This run uses the ASAP7 PDK with modified .lib files. The gates' delay, capacitance and power values were changed, so the results differ from those of the original ASAP7. The other PDK files (.lef, .gds, wire RC) are unchanged.

[src/rtl/matrix_pkg.sv]
// Shared types and helpers for the matrix BRAM loader: FSM state encoding,
// default geometry and the start-time dimension check.
package matrix_pkg;

  localparam int DEF_ROWS       = 5;
  localparam int DEF_COLS       = 5;
  localparam int DEF_ADDR_WIDTH = $clog2(DEF_ROWS * DEF_COLS);
  localparam int DEF_DIM_WIDTH  = $clog2(((DEF_ROWS > DEF_COLS) ? DEF_ROWS : DEF_COLS) + 1);

  typedef enum logic [1:0] {
    IDLE = 2'd0,
    LOAD = 2'd1,
    FILL = 2'd2,
    FIN  = 2'd3
  } loader_state_e;

  function automatic logic dims_valid(input int rows, input int cols,
                                      input int max_rows, input int max_cols);
    return (rows >= 1) && (rows <= max_rows) && (cols >= 1) && (cols <= max_cols);
  endfunction

endpackage

[src/rtl/matrix_addr_counter.sv]
// Row/column walker over a lim_rows x lim_cols window with a fixed address stride.
// The address is row-base + c so no multiplier is needed; the last step wraps to 0.
module matrix_addr_counter
  import matrix_pkg::*;
#(
  parameter int ADDR_WIDTH = DEF_ADDR_WIDTH,
  parameter int DIM_WIDTH  = DEF_DIM_WIDTH,
  parameter int STRIDE     = DEF_COLS
) (
  input  logic                  clk,
  input  logic                  rst_n,
  input  logic                  clear,
  input  logic                  step,
  input  logic [DIM_WIDTH-1:0]  lim_rows,
  input  logic [DIM_WIDTH-1:0]  lim_cols,
  output logic [DIM_WIDTH-1:0]  r,
  output logic [DIM_WIDTH-1:0]  c,
  output logic [ADDR_WIDTH-1:0] addr,
  output logic                  last
);

  logic [DIM_WIDTH-1:0]  r_q, r_d, c_q, c_d;
  logic [ADDR_WIDTH-1:0] base_q, base_d;
  logic                  row_end;

  assign row_end = (c_q == lim_cols - DIM_WIDTH'(1));
  assign last    = row_end && (r_q == lim_rows - DIM_WIDTH'(1));
  assign r       = r_q;
  assign c       = c_q;
  assign addr    = base_q + ADDR_WIDTH'(c_q);

  always_comb begin
    r_d    = r_q;
    c_d    = c_q;
    base_d = base_q;
    // Wrapping to 0 on the last cell keeps base from ever stepping past the array.
    if (clear || (step && last)) begin
      r_d    = '0;
      c_d    = '0;
      base_d = '0;
    end else if (step) begin
      if (row_end) begin
        c_d    = '0;
        r_d    = r_q + DIM_WIDTH'(1);
        base_d = base_q + ADDR_WIDTH'(STRIDE);
      end else begin
        c_d = c_q + DIM_WIDTH'(1);
      end
    end
  end

  always_ff @(posedge clk or negedge rst_n) begin
    if (!rst_n) begin
      r_q    <= '0;
      c_q    <= '0;
      base_q <= '0;
    end else begin
      r_q    <= r_d;
      c_q    <= c_d;
      base_q <= base_d;
    end
  end

endmodule

[src/rtl/matrix_bram_loader.sv]
// Streams a cfg_rows x cfg_cols row-major matrix into the top-left of a ROWS x COLS
// BRAM, optionally zero-filling every cell outside that region afterwards.
module matrix_bram_loader
  import matrix_pkg::*;
#(
  parameter int ROWS       = DEF_ROWS,
  parameter int COLS       = DEF_COLS,
  parameter int ADDR_WIDTH = $clog2(ROWS * COLS),
  parameter int DATA_WIDTH = 32,
  parameter int DIM_WIDTH  = $clog2(((ROWS > COLS) ? ROWS : COLS) + 1),
  parameter int ZERO_FILL  = 1
) (
  input  logic                  clk,
  input  logic                  rst_n,
  input  logic                  start,
  input  logic [DIM_WIDTH-1:0]  cfg_rows,
  input  logic [DIM_WIDTH-1:0]  cfg_cols,
  input  logic                  s_valid,
  input  logic [DATA_WIDTH-1:0] s_data,
  output logic                  s_ready,
  output logic                  bram_wr_en,
  output logic [ADDR_WIDTH-1:0] bram_addr,
  output logic [DATA_WIDTH-1:0] bram_din,
  output logic                  busy,
  output logic                  done,
  output logic                  err
);

  localparam logic [DIM_WIDTH-1:0] ROWS_L = DIM_WIDTH'(ROWS);
  localparam logic [DIM_WIDTH-1:0] COLS_L = DIM_WIDTH'(COLS);

  loader_state_e         state_q, state_d;
  logic [DIM_WIDTH-1:0]  rows_q, rows_d, cols_q, cols_d;
  logic                  ready_q, wr_en_q, wr_en_d, busy_q, busy_d;
  logic                  done_q, done_d, err_q, err_d;
  logic [ADDR_WIDTH-1:0] addr_q, addr_d;
  logic [DATA_WIDTH-1:0] din_q, din_d;

  logic                  ld_clear, ld_step, ld_last;
  logic [DIM_WIDTH-1:0]  ld_r, ld_c;
  logic [ADDR_WIDTH-1:0] ld_addr;
  logic                  fl_clear, fl_step, fl_last;
  logic [DIM_WIDTH-1:0]  fl_r, fl_c;
  logic [ADDR_WIDTH-1:0] fl_addr;
  logic                  unused_ld;

  assign unused_ld = ^{ld_r, ld_c};

  matrix_addr_counter #(
    .ADDR_WIDTH(ADDR_WIDTH), .DIM_WIDTH(DIM_WIDTH), .STRIDE(COLS)
  ) u_load_cnt (
    .clk      (clk),
    .rst_n    (rst_n),
    .clear    (ld_clear),
    .step     (ld_step),
    .lim_rows (rows_q),
    .lim_cols (cols_q),
    .r        (ld_r),
    .c        (ld_c),
    .addr     (ld_addr),
    .last     (ld_last)
  );

  matrix_addr_counter #(
    .ADDR_WIDTH(ADDR_WIDTH), .DIM_WIDTH(DIM_WIDTH), .STRIDE(COLS)
  ) u_fill_cnt (
    .clk      (clk),
    .rst_n    (rst_n),
    .clear    (fl_clear),
    .step     (fl_step),
    .lim_rows (ROWS_L),
    .lim_cols (COLS_L),
    .r        (fl_r),
    .c        (fl_c),
    .addr     (fl_addr),
    .last     (fl_last)
  );

  always_comb begin
    state_d  = state_q;
    rows_d   = rows_q;
    cols_d   = cols_q;
    wr_en_d  = 1'b0;
    addr_d   = addr_q;
    din_d    = din_q;
    busy_d   = busy_q;
    done_d   = 1'b0;
    err_d    = err_q;
    ld_clear = 1'b0;
    ld_step  = 1'b0;
    fl_clear = 1'b0;
    fl_step  = 1'b0;
    unique case (state_q)
      IDLE: begin
        if (start) begin
          if (dims_valid(int'(cfg_rows), int'(cfg_cols), ROWS, COLS)) begin
            rows_d   = cfg_rows;
            cols_d   = cfg_cols;
            err_d    = 1'b0;
            busy_d   = 1'b1;
            ld_clear = 1'b1;
            fl_clear = 1'b1;
            state_d  = LOAD;
          end else begin
            err_d  = 1'b1;
            done_d = 1'b1;
          end
        end
      end
      LOAD: begin
        // ready_q mirrors state_q == LOAD, so s_valid alone is the handshake here.
        if (s_valid) begin
          wr_en_d = 1'b1;
          addr_d  = ld_addr;
          din_d   = s_data;
          ld_step = 1'b1;
          if (ld_last) state_d = (ZERO_FILL != 0) ? FILL : FIN;
        end
      end
      FILL: begin
        fl_step = 1'b1;
        wr_en_d = (fl_r >= rows_q) || (fl_c >= cols_q);
        addr_d  = fl_addr;
        din_d   = '0;
        if (fl_last) state_d = FIN;
      end
      FIN: begin
        busy_d  = 1'b0;
        done_d  = 1'b1;
        state_d = IDLE;
      end
      default: state_d = IDLE;
    endcase
  end

  always_ff @(posedge clk or negedge rst_n) begin
    if (!rst_n) begin
      state_q <= IDLE;
      rows_q  <= '0;
      cols_q  <= '0;
      ready_q <= 1'b0;
      wr_en_q <= 1'b0;
      addr_q  <= '0;
      din_q   <= '0;
      busy_q  <= 1'b0;
      done_q  <= 1'b0;
      err_q   <= 1'b0;
    end else begin
      state_q <= state_d;
      rows_q  <= rows_d;
      cols_q  <= cols_d;
      ready_q <= (state_d == LOAD);
      wr_en_q <= wr_en_d;
      addr_q  <= addr_d;
      din_q   <= din_d;
      busy_q  <= busy_d;
      done_q  <= done_d;
      err_q   <= err_d;
    end
  end

  assign s_ready    = ready_q;
  assign bram_wr_en = wr_en_q;
  assign bram_addr  = addr_q;
  assign bram_din   = din_q;
  assign busy       = busy_q;
  assign done       = done_q;
  assign err        = err_q;

endmodule

[config.mk]
export PLATFORM = asap7
export DESIGN_NAME = matrix_bram_loader
export DESIGN_NICKNAME = d
export VERILOG_FILES = /design/src/rtl/matrix_pkg.sv /design/src/rtl/matrix_addr_counter.sv /design/src/rtl/matrix_bram_loader.sv
export SDC_FILE = /design/constraint.sdc
export NUM_CORES = 1
export LEC_CHECK = 0
export BUFFER_PORTS_ARGS = -buffer_cell BUFx2_ASAP7_75t_R
export CORE_AREA = 1 1 14 14.2
export CORNER = TC
export DETAILED_ROUTE_END_ITERATION = 8
export DIE_AREA = 0 0 15 15.2
export SLEW_MARGIN = 10
export SYNTH_ARGS = -nofsm -noshare
export SYNTH_HDL_FRONTEND = slang
export SYNTH_HIERARCHICAL = 1
export SYNTH_MINIMUM_KEEP_SIZE = 0
export SYNTH_SLANG_ARGS = --single-unit
export TC_NLDM_LIB_FILES = /design/modified/asap7sc7p5t_AO_RVT_TT_nldm_211120.lib /design/modified/asap7sc7p5t_INVBUF_RVT_TT_nldm_220122.lib /design/modified/asap7sc7p5t_OA_RVT_TT_nldm_211120.lib /design/modified/asap7sc7p5t_SIMPLE_RVT_TT_nldm_211120.lib /design/modified/asap7sc7p5t_SEQ_RVT_TT_nldm_220123.lib
export TNS_END_PERCENT = 5
[constraint.sdc]
# times in ps, capacitances in fF
create_clock -name clk -period 860 [get_ports clk]
set_input_delay 215 -clock clk [delete_from_list [all_inputs] [get_ports clk]]
set_output_delay 215 -clock clk [all_outputs]
set_load 5 [all_outputs]
[asap7_excerpts/config.mk]
# Some lines of asap7/config.mk
# The design's config.mk overrides what is set with ?=.
export DONT_USE_CELLS          = *x1p*_ASAP7* *xp*_ASAP7*
export DONT_USE_CELLS          += SDF* ICG*
export MIN_ROUTING_LAYER       ?= M2
export MIN_CLK_ROUTING_LAYER   ?= M4
export MAX_ROUTING_LAYER       ?= M7
[asap7_excerpts/tech.lef]
# Some lines of asap7/lef/asap7_tech_1x_201209.lef
LAYER M2
  TYPE ROUTING ;
  DIRECTION HORIZONTAL ;
  WIDTH 0.018 ;
  PITCH 0.045 0.036 ;
END M2
LAYER M3
  TYPE ROUTING ;
  DIRECTION VERTICAL ;
  PITCH 0.036 ;
  WIDTH 0.018 ;
END M3
LAYER M4
  TYPE ROUTING ;
  DIRECTION HORIZONTAL ;
  PITCH 0.048 ;
  WIDTH 0.024 ;
END M4
LAYER M5
  TYPE ROUTING ;
  DIRECTION VERTICAL ;
  PITCH 0.048 ;
  WIDTH 0.024 ;
END M5
LAYER M6
  TYPE ROUTING ;
  DIRECTION HORIZONTAL ;
  PITCH 0.064 ;
  WIDTH 0.032 ;
END M6
LAYER M7
  TYPE ROUTING ;
  DIRECTION VERTICAL ;
  PITCH 0.064 ;
  WIDTH 0.032 ;
  TYPE ROUTING ;
  DIRECTION VERTICAL ;
END M7
# Some lines of asap7/lef/asap7sc7p5t_28_R_1x_220121a.lef
SITE asap7sc7p5t
  CLASS CORE ;
  SIZE 0.054 BY 0.270 ;
END asap7sc7p5t
[asap7_excerpts/setRC.tcl]
# Some lines of asap7/setRC.tcl
# kohm/um and fF/um, for estimates until the routed wires are extracted.
set_layer_rc -layer M2 -resistance 4.62311E-02 -capacitance 1.84542E-01
set_layer_rc -layer M3 -resistance 3.63251E-02 -capacitance 1.53955E-01
set_layer_rc -layer M4 -resistance 2.03083E-02 -capacitance 1.89434E-01
set_layer_rc -layer M5 -resistance 1.93005E-02 -capacitance 1.71593E-01
set_layer_rc -layer M6 -resistance 1.18619E-02 -capacitance 1.76146E-01
set_layer_rc -layer M7 -resistance 1.25311E-02 -capacitance 1.47030E-01
set_wire_rc -signal -resistance 3.23151E-02 -capacitance 1.73323E-01
set_wire_rc -clock -resistance 5.13971E-02 -capacitance 1.44549E-01
[asap7_excerpts/modified/cells.lib]
/* Modified .lib (not the original ASAP7 values) */
/* An excerpt, not the whole library; the values are the modified ones that the flow read. It holds,
   for a selection of cell families, the type with the most instances after synthesis of run 1. It
   also covers part of the worst setup path after layout of run 1. Some of that path's arcs have
   their delay table, with only the index points near the path's slews and loads. Of an arc's
   conditions, only those that set its delay on the path are kept. The other tables are samples, cut
   to their first index points. All files have the units and conditions of the first. Everything
   else is left out. */
/* /design/modified/asap7sc7p5t_AO_RVT_TT_nldm_211120.lib (modified) */
library (asap7sc7p5t_AO_RVT_TT_nldm_211120) {
  delay_model : table_lookup;
  capacitive_load_unit (1,ff);
  leakage_power_unit : "1pW";
  time_unit : "1ps";
  voltage_unit : "1V";
  nom_voltage : 0.7;
  lu_table_template (delay_template_7x7_x1) {
    variable_1 : input_net_transition;
    variable_2 : total_output_net_capacitance;
  }
  power_lut_template (power_template_7x7_x1) {
    variable_1 : input_transition_time;
    variable_2 : total_output_net_capacitance;
  }
  cell (AO21x1_ASAP7_75t_R) {
    area : 0.08748;
    leakage_power () {
      value : 139.533;
    }
    pin (Y) {
      direction : output;
      function : "(A1 * A2) + (B)";
      internal_power () {
        related_pin : "B";
        when : "(!A1 * !A2)";
        rise_power (power_template_7x7_x1) {
          index_1 ("5, 10");
          index_2 ("0.72, 1.44, 2.88");
          values ( \
            "0.0960184, 0.0998697, 0.103023", \
            "0.0920664, 0.0957001, 0.0989691" \
          );
        }
      }
    }
    pin (A1) {
      direction : input;
      capacitance : 0.728393;
    }
    pin (A2) {
      direction : input;
      capacitance : 0.746726;
    }
    pin (B) {
      direction : input;
      capacitance : 0.747665;
    }
  }
  cell (AOI21x1_ASAP7_75t_R) {
    area : 0.11664;
    pin (Y) {
      direction : output;
      function : "(!A1 * !B) + (!A2 * !B)";
      timing () {
        related_pin : "B";
        timing_sense : negative_unate;
        timing_type : combinational;
        when : "(A1 * !A2)";
        cell_fall (delay_template_7x7_x1) {
          index_1 ("20, 40, 80");
          index_2 ("0.72, 1.44, 2.88");
          values ( \
            "7.90356, 9.7236, 12.6406", \
            "10.3629, 12.9203, 16.9061", \
            "13.7181, 17.2045, 22.7126" \
          );
        }
      }
    }
    pin (A1) {
      direction : input;
      capacitance : 1.4574;
    }
    pin (A2) {
      direction : input;
      capacitance : 1.26191;
    }
    pin (B) {
      direction : input;
      capacitance : 1.48602;
    }
  }
}
/* /design/modified/asap7sc7p5t_INVBUF_RVT_TT_nldm_220122.lib (modified) */
library (asap7sc7p5t_INVBUF_RVT_TT_nldm_211120) {
  lu_table_template (delay_template_7x7_x1) {
    variable_1 : input_net_transition;
    variable_2 : total_output_net_capacitance;
  }
  power_lut_template (power_template_7x7_x1) {
    variable_1 : input_transition_time;
    variable_2 : total_output_net_capacitance;
  }
  cell (BUFx2_ASAP7_75t_R) {
    area : 0.0729;
    leakage_power () {
      value : 192.361;
    }
    pin (Y) {
      direction : output;
      function : "A";
      timing () {
        related_pin : "A";
        timing_sense : positive_unate;
        timing_type : combinational;
        cell_rise (delay_template_7x7_x1) {
          index_1 ("5, 10");
          index_2 ("1.44, 2.88, 5.76");
          values ( \
            "12.8543, 15.371, 19.9061", \
            "14.2036, 16.6675, 21.2857" \
          );
        }
      }
    }
    pin (A) {
      direction : input;
      capacitance : 0.598392;
    }
  }
  cell (INVx1_ASAP7_75t_R) {
    area : 0.04374;
    leakage_power () {
      value : 92.5974;
    }
    pin (Y) {
      direction : output;
      function : "!A";
      timing () {
        related_pin : "A";
        timing_sense : negative_unate;
        timing_type : combinational;
        cell_rise (delay_template_7x7_x1) {
          index_1 ("40, 80, 160");
          index_2 ("1.44, 2.88, 5.76");
          values ( \
            "13.2471, 18.0711, 25.5756", \
            "17.9989, 24.794, 34.7645", \
            "24.515, 33.959, 47.8533" \
          );
        }
      }
      internal_power () {
        related_pin : "A";
        rise_power (power_template_7x7_x1) {
          index_1 ("5, 10");
          index_2 ("0.72, 1.44, 2.88");
          values ( \
            "0.145891, 0.149708, 0.152287", \
            "0.139484, 0.143086, 0.144188" \
          );
        }
      }
    }
    pin (A) {
      direction : input;
      capacitance : 0.582732;
    }
  }
}
/* /design/modified/asap7sc7p5t_OA_RVT_TT_nldm_211120.lib (modified) */
library (asap7sc7p5t_OA_RVT_TT_nldm_211120) {
  lu_table_template (delay_template_7x7_x1) {
    variable_1 : input_net_transition;
    variable_2 : total_output_net_capacitance;
  }
  cell (OA21x2_ASAP7_75t_R) {
    area : 0.10206;
    leakage_power () {
      value : 247.173;
    }
    pin (Y) {
      direction : output;
      function : "(A1 * B) + (A2 * B)";
      timing () {
        related_pin : "A1";
        timing_sense : positive_unate;
        timing_type : combinational;
        cell_rise (delay_template_7x7_x1) {
          index_1 ("5, 10");
          index_2 ("1.44, 2.88, 5.76");
          values ( \
            "20.6142, 24.2184, 30.4742", \
            "22.1006, 25.7024, 31.9504" \
          );
        }
      }
    }
    pin (A1) {
      direction : input;
      capacitance : 0.782104;
    }
    pin (A2) {
      direction : input;
      capacitance : 0.824696;
    }
    pin (B) {
      direction : input;
      capacitance : 0.807442;
    }
  }
}
/* /design/modified/asap7sc7p5t_SIMPLE_RVT_TT_nldm_211120.lib (modified) */
library (asap7sc7p5t_SIMPLE_RVT_TT_nldm_211120) {
  lu_table_template (delay_template_7x7_x1) {
    variable_1 : input_net_transition;
    variable_2 : total_output_net_capacitance;
  }
  cell (AND3x1_ASAP7_75t_R) {
    area : 0.08748;
    leakage_power () {
      value : 147.11;
    }
    pin (Y) {
      direction : output;
      function : "(A * B * C)";
    }
    pin (A) {
      direction : input;
      capacitance : 0.819759;
    }
    pin (B) {
      direction : input;
      capacitance : 0.768691;
    }
    pin (C) {
      direction : input;
      capacitance : 0.767683;
    }
  }
  cell (AND5x1_ASAP7_75t_R) {
    area : 0.11664;
    pin (Y) {
      direction : output;
      function : "(A * B * C * D * E)";
      timing () {
        related_pin : "C";
        timing_sense : positive_unate;
        timing_type : combinational;
        cell_rise (delay_template_7x7_x1) {
          index_1 ("10, 20, 40");
          index_2 ("5.76, 11.52, 23.04");
          values ( \
            "45.714, 63.6043, 98.309", \
            "47.1893, 65.0764, 99.7834", \
            "49.9295, 67.8333, 102.545" \
          );
        }
      }
    }
    pin (A) {
      direction : input;
      capacitance : 0.716481;
    }
    pin (B) {
      direction : input;
      capacitance : 0.65005;
    }
    pin (C) {
      direction : input;
      capacitance : 0.64876;
    }
    pin (D) {
      direction : input;
      capacitance : 0.65076;
    }
    pin (E) {
      direction : input;
      capacitance : 0.701983;
    }
  }
  cell (FAx1_ASAP7_75t_R) {
    area : 0.20412;
    leakage_power () {
      value : 322.527;
    }
    pin (CON) {
      direction : output;
      function : "(!A * !B) + (!A * !CI) + (!B * !CI)";
      timing () {
        related_pin : "A";
        timing_sense : negative_unate;
        timing_type : combinational;
        cell_rise (delay_template_7x7_x1) {
          index_1 ("5, 10, 20");
          index_2 ("0.72, 1.44");
          values ( \
            "20.4008, 26.3852", \
            "22.1001, 28.1417", \
            "25.1408, 31.1748" \
          );
        }
      }
    }
    pin (SN) {
      direction : output;
      function : "(A * B * !CI) + (A * !B * CI) + (!A * B * CI) + (!A * !B * !CI)";
    }
    pin (A) {
      direction : input;
      capacitance : 2.22889;
    }
    pin (B) {
      direction : input;
      capacitance : 2.43599;
    }
    pin (CI) {
      direction : input;
      capacitance : 1.82324;
    }
  }
  cell (NAND2x1_ASAP7_75t_R) {
    area : 0.08748;
    leakage_power () {
      value : 108.57;
    }
    pin (Y) {
      direction : output;
      function : "(!A) + (!B)";
      timing () {
        related_pin : "B";
        timing_sense : negative_unate;
        timing_type : combinational;
        cell_rise (delay_template_7x7_x1) {
          index_1 ("10, 20, 40");
          index_2 ("23.04, 46.08");
          values ( \
            "64.2229, 123.263", \
            "66.6048, 125.613", \
            "71.6768, 130.451" \
          );
        }
      }
    }
    pin (A) {
      direction : input;
      capacitance : 0.940674;
    }
    pin (B) {
      direction : input;
      capacitance : 0.940814;
    }
  }
  cell (NOR2x1_ASAP7_75t_R) {
    area : 0.08748;
    leakage_power () {
      value : 82.0628;
    }
    pin (Y) {
      direction : output;
      function : "(!A * !B)";
      timing () {
        related_pin : "A";
        timing_sense : negative_unate;
        timing_type : combinational;
        cell_rise (delay_template_7x7_x1) {
          index_1 ("5, 10");
          index_2 ("0.72, 1.44, 2.88");
          values ( \
            "6.17244, 8.03836, 11.7142", \
            "7.17242, 9.05307, 12.7481" \
          );
        }
      }
    }
    pin (A) {
      direction : input;
      capacitance : 1.4019;
    }
    pin (B) {
      direction : input;
      capacitance : 1.42405;
    }
  }
  cell (OR4x1_ASAP7_75t_R) {
    area : 0.10206;
    leakage_power () {
      value : 162.553;
    }
    pin (Y) {
      direction : output;
      function : "(A) + (B) + (C) + (D)";
      timing () {
        related_pin : "C";
        timing_sense : positive_unate;
        timing_type : combinational;
        cell_rise (delay_template_7x7_x1) {
          index_1 ("80, 160, 320");
          index_2 ("0.72, 1.44, 2.88");
          values ( \
            "36.665, 40.4554, 47.7807", \
            "46.0034, 50.1017, 57.3533", \
            "57.0489, 61.6051, 69.1239" \
          );
        }
      }
    }
    pin (A) {
      direction : input;
      capacitance : 0.786951;
    }
    pin (B) {
      direction : input;
      capacitance : 0.728449;
    }
    pin (C) {
      direction : input;
      capacitance : 0.723066;
    }
    pin (D) {
      direction : input;
      capacitance : 0.748746;
    }
  }
  cell (TIEHIx1_ASAP7_75t_R) {
    area : 0.04374;
    leakage_power () {
      value : 1.04343;
    }
    pin (H) {
      direction : output;
      function : "1";
    }
  }
  cell (XNOR2x2_ASAP7_75t_R) {
    area : 0.16038;
    leakage_power () {
      value : 409.209;
    }
    pin (Y) {
      direction : output;
      function : "(A * B) + (!A * !B)";
      timing () {
        related_pin : "A";
        timing_sense : positive_unate;
        timing_type : combinational;
        when : "B";
        cell_rise (delay_template_7x7_x1) {
          index_1 ("5, 10, 20");
          index_2 ("1.44, 2.88");
          values ( \
            "23.9082, 27.943", \
            "25.1688, 29.2031", \
            "27.6232, 31.6442" \
          );
        }
      }
    }
    pin (A) {
      direction : input;
      capacitance : 0.933749;
    }
    pin (B) {
      direction : input;
      capacitance : 0.902734;
    }
  }
}
/* /design/modified/asap7sc7p5t_SEQ_RVT_TT_nldm_220123.lib (modified) */
library (asap7sc7p5t_SEQ_RVT_TT_nldm_220123) {
  lu_table_template (delay_template_7x7) {
    variable_1 : input_net_transition;
    variable_2 : total_output_net_capacitance;
  }
  power_lut_template (passive_power_template_7x1) {
    variable_1 : input_transition_time;
  }
  cell (DFFASRHQNx1_ASAP7_75t_R) {
    area : 0.37908;
    leakage_power () {
      value : 311.639;
    }
    pin (QN) {
      direction : output;
      function : "IQN";
      timing () {
        related_pin : "CLK";
        timing_sense : non_unate;
        timing_type : rising_edge;
        cell_rise (delay_template_7x7) {
          index_1 ("10, 20, 40");
          index_2 ("5.76, 11.52, 23.04");
          values ( \
            "100.24, 130.345, 187.389", \
            "104.404, 134.535, 191.385", \
            "111.321, 141.422, 198.467" \
          );
        }
      }
    }
    pin (CLK) {
      direction : input;
      capacitance : 0.569366;
      internal_power () {
        when : "(!D * !RESETN * !SETN * !QN)";
        rise_power (passive_power_template_7x1) {
          index_1 ("5, 10, 20");
          values ( \
            "0.296386, 0.29316, 0.287743" \
          );
        }
      }
    }
    pin (D) {
      direction : input;
      capacitance : 0.690865;
    }
    pin (RESETN) {
      direction : input;
      capacitance : 0.909942;
    }
    pin (SETN) {
      direction : input;
      capacitance : 1.32772;
    }
    ff (IQN,IQNN) {
      clear : "!SETN";
      clocked_on : "CLK";
      next_state : "!D";
      preset : "!RESETN";
    }
  }
}
# results with the modified .lib
# Word level (Yosys, flattened, before mapping)
# Cells that the tools add are included.
# op_classes
addsub	10
multipliers	0
div_mod_pow	0
n_lt_le_gt_ge	6
eq_ne	11
shift	0
mux	41
bitwise	0
n_reduce_logical	23
# op_table
op	count
$pmux W32 S2	1
$mux W3	12
$mux W5	7
$mux W32	1
$add A3 B1 Y3 const B	4
$reduce_bool A2 Y1	6
$add A5 B3 Y5	2
$add A5 B3 Y5 const B	2
$mux W1	10
$mux W2	5
$pmux W5 S2	1
$pmux W2 S4	1
$reduce_and A2 Y1	4
$logic_and A1 B1 Y1	7
$eq A3 B3 Y1	2
$eq A3 B3 Y1 const B	2
$ge A3 B1 Y1 const B	2
$ge A3 B3 Y1	2
$le A3 B3 Y1 const B	2
$ne A2 B2 Y1 const B	3
$pmux W1 S2	3
$reduce_and A3 Y1	2
$sub A3 B1 Y3 const B	2
$eq A2 B1 Y1 const B	2
other kinds (3)	6
# word_totals
register_bits	72
latch_bits	0
ram_bits	0
romBits	0
in_bits	42
out_inout_bits	42
mem_count	0

# Depth between registers and ports, before layout
# Gate-level depths: netlist of run 1.
# depth
depth_word	10
ltp_mapped	12
mapped_depth_nobuf	9

# Modules after synthesis
# Netlist of run 1, hierarchy kept.
# by_module_without_submodules
mod	instances	cells_each	area_per_inst_um2	seq_area_each_um2
matrix_bram_loader	1	238	34.030	18.954
matrix_addr_counter	2	106	13.530	4.170

# Worst setup path after synthesis of run 1
# OpenSTA, ideal clock, no wires.
# synth_timing
path_type	input to register
from	input port s_valid
to	register u_load_cnt.c_q[2] (netlist: u_load_cnt/c[2])
setup_time_ps	22.9
arrival_ps	429.6
path_slack_ps	407.5
cell_stages	10
path_buffers	3
path_cell_list	BUFx3 INVx1 OR3x1 BUFx6f INVx3 BUFx4f NOR2x1 OR3x1 XNOR2x2 AND2x2
# synth_via
elab_chain_cells	5
# synth_rtl
item	line	source
from (decl)	matrix_bram_loader.sv:18	input logic s_valid,
$mux W1 (*)	matrix_bram_loader.sv:112	if (s_valid) begin
$mux W1 (*)	matrix_bram_loader.sv:93	unique case (state_q)
via ld_step	matrix_bram_loader.sv:39	logic ld_clear, ld_step, ld_last;
$logic_and A1 B1 Y1	matrix_addr_counter.sv:37	if (clear || (step && last)) begin
$logic_or A1 B1 Y1	matrix_addr_counter.sv:37	
$mux W3 / $reduce_bool A2 Y1 (equally long branches)	-	
to (signal assigned)	matrix_addr_counter.sv:55	c_q <= '0;
to (signal assigned)	matrix_addr_counter.sv:59	c_q <= c_d;
to (decl)	matrix_addr_counter.sv:22	logic [DIM_WIDTH-1:0] r_q, r_d, c_q, c_d;
# The timed path passes the listed nets; every way through them passes the cells marked *.
# A chain may end at the register's enable or synchronous reset.

# Worst setup path after layout of run 1
# layout_timing
from	register state_q[1]
to	register u_fill_cnt.base_q[4]
# layout_via
elab_chain_cells	6
# layout_rtl
item	line	source
from (decl)	matrix_bram_loader.sv:32	loader_state_e state_q, state_d;
from (signal assigned)	matrix_bram_loader.sv:149	state_q <= state_d;
$eq A2 B2 Y1 (*)	matrix_bram_loader.sv:93	
$mux W1 (*)	matrix_bram_loader.sv:93	
via fl_step	matrix_bram_loader.sv:42	logic fl_clear, fl_step, fl_last;
$logic_and A1 B1 Y1	matrix_addr_counter.sv:37	
$logic_or A1 B1 Y1	matrix_addr_counter.sv:37	
$reduce_bool A2 Y1 (no source line)	-	
$reduce_and A2 Y1 (no source line)	-	
to (signal assigned)	matrix_addr_counter.sv:60	base_q <= base_d;
to (decl)	matrix_addr_counter.sv:23	logic [ADDR_WIDTH-1:0] base_q, base_d;
# Marked as above.

# Use of the excerpt's cells after synthesis of run 1
# synth_cells_by_type
cell_type	count	area_um2
INVx1	92	4.024
DFFASRHQNx1	72	27.294
AO21x1	47	4.112
AND3x1	44	3.849
OA21x2	13	1.327
OR4x1	12	1.225
NAND2x1	11	0.962
BUFx2	11	0.802
NOR2x1	9	0.787
XNOR2x2	8	1.283
AOI21x1	7	0.816
AND5x1	6	0.700
FAx1	4	0.816
TIEHIx1	3	0.131
other types (25)	111	12.962
all cells	450	61.090

# Slew, load and delay along the final worst setup path of run 1
# With extracted wires. A load is pins plus wire; the timer also models wire resistance, so a delay can differ from the table's value at that load.
# layout_launch
path_type	register to register
launch_clk_at_ps	47.7
# layout_arcs
cell_type	pins	edge_in_out	input_wire_delay_ps	in_slew_ps	output_load_fF	arc_delay_ps	out_arrival_ps
DFFASRHQNx1	CLK -> QN	rise -> rise	0.0	20.8	10.58	129.1	176.9
INVx4	A -> Y	rise -> fall	1.3	134.5	6.89	19.2	197.4
NAND2x1	B -> Y	fall -> rise	0.6	24.7	35.76	94.4	292.4
INVx1	A -> Y	rise -> fall	0.7	227.0	7.19	51.2	344.4
INVx1	A -> Y	fall -> rise	1.2	64.7	2.49	20.5	366.1
AOI21x1	B -> Y	rise -> fall	0.1	24.4	2.22	12.0	378.3
AOI21x1	A2 -> Y	fall -> rise	0.3	15.9	11.49	39.6	418.1
OR4x1	C -> Y	rise -> rise	1.3	91.2	0.82	38.5	457.9
AND5x1	C -> Y	rise -> rise	0.1	14.9	0.77	30.9	488.9
# layout_path_end
arrival_ps	488.9
required_ps	887.7
path_slack_ps	398.8

# results with the modified .lib
==> out/metrics.csv, run 1 <==
stage;metric;value;unit
power;Lkg Pwr;64.9;nW
floorplan;Die Y;15.2;um
yosys;Avg Synthesized Cell Area;0.136;sq um
power;Worst IR Drop VDD;1.89;mV
setup_path;R2R Setup Slk;399;ps
cts;clock slew at reported path FFs;22;ps
place;Final HPWL DP;912;um
setup_path;worst reg2reg path startpoint;state_q[1]$_DFF_PN0_;
cts;clock sink count;72;
setup_path;R2R depth;8;
timing;Final Hold Fails;0;
cts;Clock Path Buffers;2;
place;port bufs;83;
timing;setup TNS;0;ps
setup_path;reg2reg end;u_fill_cnt/base_q[4]$_DFFE_PN0P_;
setup_path;Crit Path Max Fanout;38;
cts;CTS Hold Bufs;0;
final_layout;antenna fix cells;0;
setup_path;worst path arrival time;489;ps
routing;DR vias/cell;6.18;
cts;Skew-Pair Late Insertion Delay;49;ps
final_layout;fraction of layout cells with a size suffix above 1;29.8;%
place;placer congestion estimate;0.564;
routing;DR DRC count;0;
cts;H-tree levels;3;
place;Post-Place Cells;687;
hold_path;hold depth;1;
setup_path;WS Path Type;reg2reg;
yosys;Ys Warns;34;
timing;minimum clock period;461;ps
setup_path;Startpoint Class;flip-flop;
timing;Final setup viols;0;
global_routing;total track usage;6.62;%
routing;Routed M3 length;554;um
routing;Routed Antenna Nets;0;
cts;# Post-CTS Setup Buffers;0;
power;pwr dens;8820;nW/um^2
power;Comb pwr share;56.8;%
power;Sequential Power Share;32.6;%
job;max-cap violations;0;
global_routing;vias in the first global route;4086;
power;switching fraction of total power;45.5;%
run_status;status;finished, final reports clean;
hold_path;hold endpoint;busy$_DFFE_PN0P_;
power;NetSw;293;uW
routing;DRT Pass-1 Iters;4;
final_layout;Non-Filler Instances;703;
yosys;synthesized area;61.0;sq um
setup_path;CP required;888;ps
setup_path;crit end category;flip-flop;
timing;Peak Freq;2170;MHz
place;pre-CTS setup slack;352;ps
floorplan;I/O Pins;84;
timing;fin crit share;53.6;%
routing;final WL;1210;um
hold_path;Hold Path Origin;busy$_DFFE_PN0P_;
routing;vias;4346;
cts;CTS tree;done;
hold_path;Worst Hold Class;reg2reg;
routing;M2 WL;506;um
yosys;cells after synthesis;449;
power;Internal;350;uW
routing;WL M4;107;um
global_routing;largest net degree at the start of global routing;54;
cts;CTS-repair resized insts;0;
floorplan;die extent in x;15;um
floorplan;Core Area;168;sq um
routing;Iter 0 DRT Violations;103;
timing;count of pins over their slew limit;0;
final_layout;Area Overhead vs Synth;19.4;%
global_routing;first-pass GRT wire length;1970;um
cts;CTS Buf Count;9;
floorplan;starting density of the core;36.3;%
routing;Avg WL per Cell;1.72;um
power;clock network power share;10.6;%
cts;CTS Root Cell;BUFx4;
timing;Slew @ Worst Pin;229;ps
timing;post-route setup slack;399;ps
final_layout;Filler cells;896;
floorplan;full die area;228;sq um
final_layout;storage element area;27.3;sq um
global_routing;grt ovf;0;
timing;RSZ-0062 raised after global routing;false;
timing;slew margin rel.;28.3;%
timing;clk_skew;4.07;ps
floorplan;num rows;48;
final_layout;nets;648;
final_layout;area of the multi-input gates;26.5;sq um
worst max-delay path: stages, from the launching register on:
cell         delay [ps]
DFFASRHQNx1         129
INVx4                19
NAND2x1              94
INVx1                51
INVx1                21
AOI21x1              12
AOI21x1              40
OR4x1                38
AND5x1               31
routing by layer:
metal	track usage [%]	share of wire [%]
M3	12.6	46
M6	0	0
M5	2.30	3.1
M4	2.04	8.9
M7	0	0
M2	15.6	42
state kept, by name, summed over array words and instances, names as in the netlist:
register	cells
u_load_cnt/r	3
u_fill_cnt/c	3
done	1
u_load_cnt/base_q	5
err	1
s_ready	1
u_fill_cnt/base_q	5
u_load_cnt/c	3
cols_q	3
bram_din	32
u_fill_cnt/r	3
busy	1
bram_wr_en	1
rows_q	3
state_q	2
bram_addr	5
power by group through the flow:
stage	Clock (mW)	Combinational, mW	Sequential, mW
2_1_floorplan	0	0.337	0.198
3_3_place_gp	0	0.362	0.213
3_5_place_dp	0	0.365	0.213
4_1_cts	0.0692	0.366	0.210
5_1_grt	0.0726	0.381	0.213
6_report	0.0681	0.365	0.210
final cells by class:
| class | instances | share of cell area [%] |
|---|---|---|
| Sequential cell | 72 | 37.4 |
| Multi-Input combinational cell | 252 | 36.4 |
| Timing Repair Buffer | 85 | 8.54 |
| Inverter | 96 | 5.92 |
| Tie cell | 86 | 5.16 |
| Tap cell | 96 | 3.84 |
| Clock inverter | 7 | 1.48 |
| Clock buffer | 9 | 1.26 |
cell usage in the layout, fill, tap and decap left out, types with 3 or more instances in the layout:
cell type     n
AND2x2       29
OR3x1         9
DFFASRHQNx1  72
OR2x2         9
OA21x2       13
NAND2x1      11
XNOR2x2       8
AND4x1        6
AND3x1       44
OAI21x1       5
NOR2x1        9
TIELOx1       6
FAx1          4
AOI21x1       7
XOR2x2        6
INVx1        92
AND5x1        6
TIEHIx1      80
INVx5         3
INVx2         3
BUFx4         9
OR4x1        12
BUFx2        83
AO21x1       47
AO221x1      10
stage by stage:
stage / instance area (sq um) / power (mW) / utilization (%) / hold slack, ps
6_report: 72.9 / 0.643 / 43.4 / 72.9
5_1_grt: 72.9 / 0.667 / 43.4 / 76.9
4_1_cts: 72.9 / 0.646 / 43.4 / 74.5
3_5_place_dp: 70.9 / 0.579 / 42.2 / 75.4
3_3_place_gp: 70.9 / 0.575 / 42.2 / 72.9
2_1_floorplan: 64.6 / 0.534 / - / 69.6
worst max path at each step:
stage / from / end
after detailed placement: cfg_rows[2] / u_load_cnt/r[2]$_DFFE_PN0P_
after global routing: state_q[1]$_DFF_PN0_ / u_fill_cnt/r[2]$_DFFE_PN0P_
after CTS: state_q[1]$_DFF_PN0_ / u_fill_cnt/base_q[4]$_DFFE_PN0P_
final: state_q[1]$_DFF_PN0_ / u_fill_cnt/base_q[4]$_DFFE_PN0P_
after global placement: cfg_rows[2] / u_load_cnt/base_q[4]$_DFFE_PN0P_
after floorplan: s_valid / u_load_cnt/c[2]$_DFFE_PN0P_
(Power assumes the default switching activity.)
==> inputs of run 2 (changes only) <==
- clock period: 860 -> 438 ps (I/O delays scaled with it)
# results with the modified .lib
==> run 2 against run 1 <==
Net effect: non-clock buffer count increased by 9; total power increased by 98%; global-route usage is 0.092 points higher; combinational power up 100%; clock-buffer cell count is 1 higher; highest routed layer unchanged; setup slack worse by 300 ps; largest power group unchanged; sequential power grew 89%; register-to-register slack got worse by 300 ps; final cell count is 1.3% higher; clock power up 89%; critical path depth grew 1.
==> out/metrics.csv, run 2 (synthesized netlist as in run 1, its figures left out) <==
stage;metric;value;unit
run_status;status;finished, final reports clean;
final_layout;nets;657;
cts;H-tree levels;3;
cts;# Post-CTS Setup Buffers;0;
routing;DR vias/cell;6.08;
setup_path;CP Cell Sequence;NOR2x1, FAx1, INVx1, FAx1, NOR2x1, XNOR2x2, AND4x1, AO221x1, OA21x2;
cts;CTS-repair resized insts;0;
setup_path;family with the most delay on the worst path;flip-flops;
cts;CTS Hold Bufs;0;
routing;vias;4326;
setup_path;buffers plus inverters on the worst setup path;1;
cts;clock sink count;72;
power;Lkg Pwr;66.8;nW
final_layout;design area;73.5;sq um
floorplan;Core Area;168;sq um
power;pwr dens;17300;nW/um^2
power;Final Power;1.27;mW
place;pre-CTS setup slack;92.9;ps
global_routing;vias in the first global route;4030;
floorplan;full die area;228;sq um
floorplan;Die Y;15.2;um
routing;Iter 0 DRT Violations;118;
global_routing;largest net degree at the start of global routing;73;
cts;CTS Buf Count;9;
timing;clk_skew;3.82;ps
timing;Final setup viols;0;
timing;count of pins over their slew limit;0;
timing;fin crit share;77.3;%
floorplan;num rows;48;
timing;worst hold slack;62.4;ps
timing;Final Hold Fails;0;
floorplan;I/O Pins;84;
final_layout;Largest register FFs;32;
timing;minimum clock period;338;ps
routing;final WL;1230;um
timing;Peak Freq;2950;MHz
place;Final HPWL DP;916;um
floorplan;starting density of the core;36.3;%
routing;DRT Pass-1 Iters;4;
place;placer congestion estimate;0.562;
routing;Avg WL per Cell;1.72;um
job;max-cap violations;0;
timing;slew margin rel.;60.6;%
final_layout;antenna fix cells;0;
global_routing;grt ovf;0;
floorplan;die extent in x;15;um
cts;Clock Path Buffers;2;
cts;CTS Root Cell;BUFx4;
setup_path;WS Path Type;reg2reg;
setup_path;Crit-path slowest cell;DFFASRHQNx1;
place;port bufs;83;
final_layout;fraction of layout cells with a size suffix above 1;30.8;%
timing;Slew @ Worst Pin;126;ps
cts;CTS tree;done;
final_layout;commonest non-fill, non-tap cell in the layout;INVx1;
final_layout;Filler cells;868;
cts;clock slew at reported path FFs;20;ps
setup_path;CP required;465;ps
final_layout;most frequent cells in the layout;INVx1, BUFx2, TIEHIx1;
setup_path;Crit Path Max Fanout;7;
cts;Skew-Pair Late Insertion Delay;49;ps
place;Placed Area;71.7;sq um
routing;Routed Antenna Nets;0;
timing;post-route setup slack;99.6;ps
setup_path;max incr delay on CP;111;ps
routing;DR DRC count;0;
setup_path;worst path arrival time;365;ps
timing;setup TNS;0;ps
timing;RSZ-0062 raised after global routing;false;
power;Worst IR Drop VDD;3.00;mV
final_layout;storage element area;27.3;sq um
final_layout;area of the multi-input gates;26.5;sq um
hold_path;Worst Hold Class;in2async;
setup_path;crit end category;flip-flop;
global_routing;first-pass GRT wire length;1980;um
setup_path;Startpoint Class;flip-flop;
global_routing;total track usage;6.71;%
final_layout;Area Overhead vs Synth;20.4;%
run 2: cell types whose count changed in the layout (fill, tap and decap cells not counted), sizes merged:
cell     previous run  this run
BUF                94       104
CKINVDC             2         1
run 2: path summary, 6_finish.rpt:
| kind | startpoint | endpoint | slack, ps | cells past startpoint |
|---|---|---|---|---|
| max | u_load_cnt/base_q[0]$_DFFE_PN0P_ | bram_addr[4]$_DFFE_PN0P_ | 100 | 9 |
| min | rst_n | bram_din[1]$_DFFE_PN0P_ | 62 | 2 |
| max reg2reg | u_load_cnt/base_q[0]$_DFFE_PN0P_ | bram_addr[4]$_DFFE_PN0P_ | 100 | 9 |
| min reg2reg | busy$_DFFE_PN0P_ | busy$_DFFE_PN0P_ | 72 | 1 |
| max in group asynchronous | rst_n | state_q[0]$_DFF_PN0_ | 329 | 2 |
| min in group clk | s_data[6] | bram_din[6]$_DFFE_PN0P_ | 67 | 2 |
run 2: per-stage QoR:
stage | cells | util [%]
floorplan | 531 | -
global placement | 696 | 42.7
detailed placement | 696 | 42.7
CTS | 712 | 43.8
global route | 712 | 43.8
finish | 712 | 43.8
run 2: power breakdown:
group	switching, mW	total, mW	leakage, nW	internal [mW]
registers	0.0565	0.396	13.1	0.339
logic	0.435	0.746	51.0	0.311
clock network	0.0817	0.129	2.71	0.0474
run 2: metal layers:
layer / vias to the layer above / wire length [um] / global-route usage (%)
M2: 2403 / 519 / 16.2
M7: - / 0 / 0
M5: 0 / 29 / 2.10
M6: 0 / 0 / 0
M1: 1687 / - / -
M3: 206 / 569 / 12.7
M4: 30 / 107 / 1.94
run 2: final cells by class:
class / instances / share of cell area [%]
clock inverters: 6 / 0.952
multi-input cells: 252 / 36.1
clock buffers: 10 / 1.41
repair buffers: 94 / 9.62
tie cells: 86 / 5.12
flip-flops and latches: 72 / 37.1
well taps: 96 / 3.81
inverters: 96 / 5.87
==> inputs of run 3 (changes only) <==
- clock period: 438 -> 350 ps (I/O delays scaled with it)
# results with the modified .lib
==> run 3 against run 2 <==
Net effect: critical path depth is the same; sequential power up 23%; largest power group unchanged; sequential share of layout area shrank 0.22 points; total power rose by 26%; largest cell class unchanged; combinational power increased by 28%; clock-buffer cell count down 1.
==> out/metrics.csv, run 3 (synthesized netlist as in run 1, its figures left out) <==
stage;metric;value;unit
cts;Skew-Pair Late Insertion Delay;48;ps
setup_path;CP required;378;ps
global_routing;first-pass GRT wire length;2080;um
final_layout;commonest non-fill, non-tap cell in the layout;INVx1;
power;Lkg Pwr;68.5;nW
final_layout;Area Overhead vs Synth;21.1;%
setup_path;R2R Setup Slk;30;ps
setup_path;crit end category;flip-flop;
floorplan;num rows;48;
final_layout;Util after Layout;44.0;%
timing;Peak Freq;3130;MHz
timing;post-route setup slack;30.5;ps
timing;clk_skew;3.27;ps
cts;CTS Root Cell;BUFx4;
place;Post-Place Cells;704;
routing;Iter 0 DRT Violations;148;
setup_path;WS Path Type;reg2reg;
cts;H-tree levels;3;
global_routing;vias in the first global route;4207;
timing;Slew @ Worst Pin;113;ps
cts;# Post-CTS Setup Buffers;0;
cts;CTS tree;done;
job;max-cap violations;0;
routing;DR vias/cell;6.25;
timing;Final setup viols;0;
timing;Final Hold Fails;0;
floorplan;die extent in x;15;um
cts;CTS Hold Bufs;0;
timing;count of pins over their slew limit;0;
final_layout;Non-Filler Instances;720;
place;placer congestion estimate;0.559;
global_routing;total track usage;7.07;%
run_status;status;finished, final reports clean;
power;Worst IR Drop VDD;3.67;mV
place;port bufs;83;
routing;Avg WL per Cell;1.76;um
floorplan;Die Y;15.2;um
final_layout;most frequent cells in the layout;INVx1, BUFx2, TIEHIx1;
timing;setup TNS;0;ps
routing;vias;4497;
timing;fin crit share;91.3;%
setup_path;Crit Path Max Fanout;4;
routing;Routed Antenna Nets;0;
timing;RSZ-0062 raised after global routing;false;
floorplan;starting density of the core;36.3;%
floorplan;full die area;228;sq um
global_routing;grt ovf;0;
timing;minimum clock period;320;ps
final_layout;nets;665;
hold_path;Worst Hold Class;in2async;
global_routing;largest net degree at the start of global routing;38;
routing;final WL;1270;um
routing;DR DRC count;0;
routing;DRT Pass-1 Iters;4;
cts;Clock Path Buffers;2;
cts;CTS-repair resized insts;0;
final_layout;antenna fix cells;0;
final_layout;Largest register FFs;32;
place;pre-CTS setup slack;25.7;ps
final_layout;fraction of layout cells with a size suffix above 1;31.7;%
power;pwr dens;21700;nW/um^2
timing;slew margin rel.;64.6;%
place;Final HPWL DP;978;um
setup_path;worst path arrival time;347;ps
cts;clock slew at reported path FFs;20;ps
cts;CTS Buf Count;9;
cts;clock sink count;72;
setup_path;Startpoint Class;flip-flop;
floorplan;Core Area;168;sq um
floorplan;I/O Pins;84;
run 3: cell types whose count changed in the layout (fill, tap and decap cells not counted):
| cell | change |
|---|---|
| BUFx3 | +8 |
| CKINVDCx5p33 | -1 |
| INVx4 | +2 |
| BUFx4f | -1 |
run 3: path summary, 6_finish.rpt:
check | startpoint | endpoint | depth (start not counted)
worst min register to register | busy$_DFFE_PN0P_ | busy$_DFFE_PN0P_ | 1
worst max-delay path | u_load_cnt/base_q[1]$_DFFE_PN0P_ | bram_addr[4]$_DFFE_PN0P_ | 9
max in group asynchronous | rst_n | bram_din[13]$_DFFE_PN0P_ | 2
min in group clk | s_data[15] | bram_din[15]$_DFFE_PN0P_ | 2
worst min-delay path | rst_n | bram_din[2]$_DFFE_PN0P_ | 1
worst max register to register | u_load_cnt/base_q[1]$_DFFE_PN0P_ | bram_addr[4]$_DFFE_PN0P_ | 9
run 3: final cells by class:
cell class | instances | area, sq um
inverter | 96 | 4.32
fill | 857 | 94.0
tie | 86 | 3.76
sequential | 72 | 27.3
clock inverter | 7 | 0.554
clock buffer | 9 | 0.919
tap | 96 | 2.80
timing repair buffer | 102 | 7.77
multi-input combinational | 252 | 26.5
run 3: metrics by stage:
stage               power [mW]  cell area [sq um]  hold WS [ps]
floorplan                 1.31               64.6          61.3
global placement          1.45               72.4          72.0
detailed placement        1.46               72.4          72.8
CTS                       1.61               73.9          35.5
global route              1.67               73.9          30.8
finish                    1.60               73.9          34.4
run 3: power by group:
| group | internal, mW | leakage [nW] | switching [mW] |
|---|---|---|---|
| registers | 0.425 | 13.1 | 0.0639 |
| logic | 0.401 | 52.8 | 0.557 |
| clock network | 0.0551 | 2.63 | 0.103 |
run 3: critical path, stage by stage (launching register included):
cell	delay (ps)
DFFASRHQNx1	91
INVx1	22
FAx1	29
INVx1	12
FAx1	37
NOR2x1	13
XNOR2x2	33
AND4x1	24
AO221x1	16
OA21x2	21
run 3: routing by layer:
metal | routed length (um) | up-vias | global-route usage, %
M7 | 0 | - | 0
M6 | 0 | 0 | 0
M5 | 33 | 0 | 2.39
M4 | 110 | 34 | 2.06
M3 | 597 | 281 | 13.4
M2 | 525 | 2480 | 16.9
M1 | - | 1702 | -
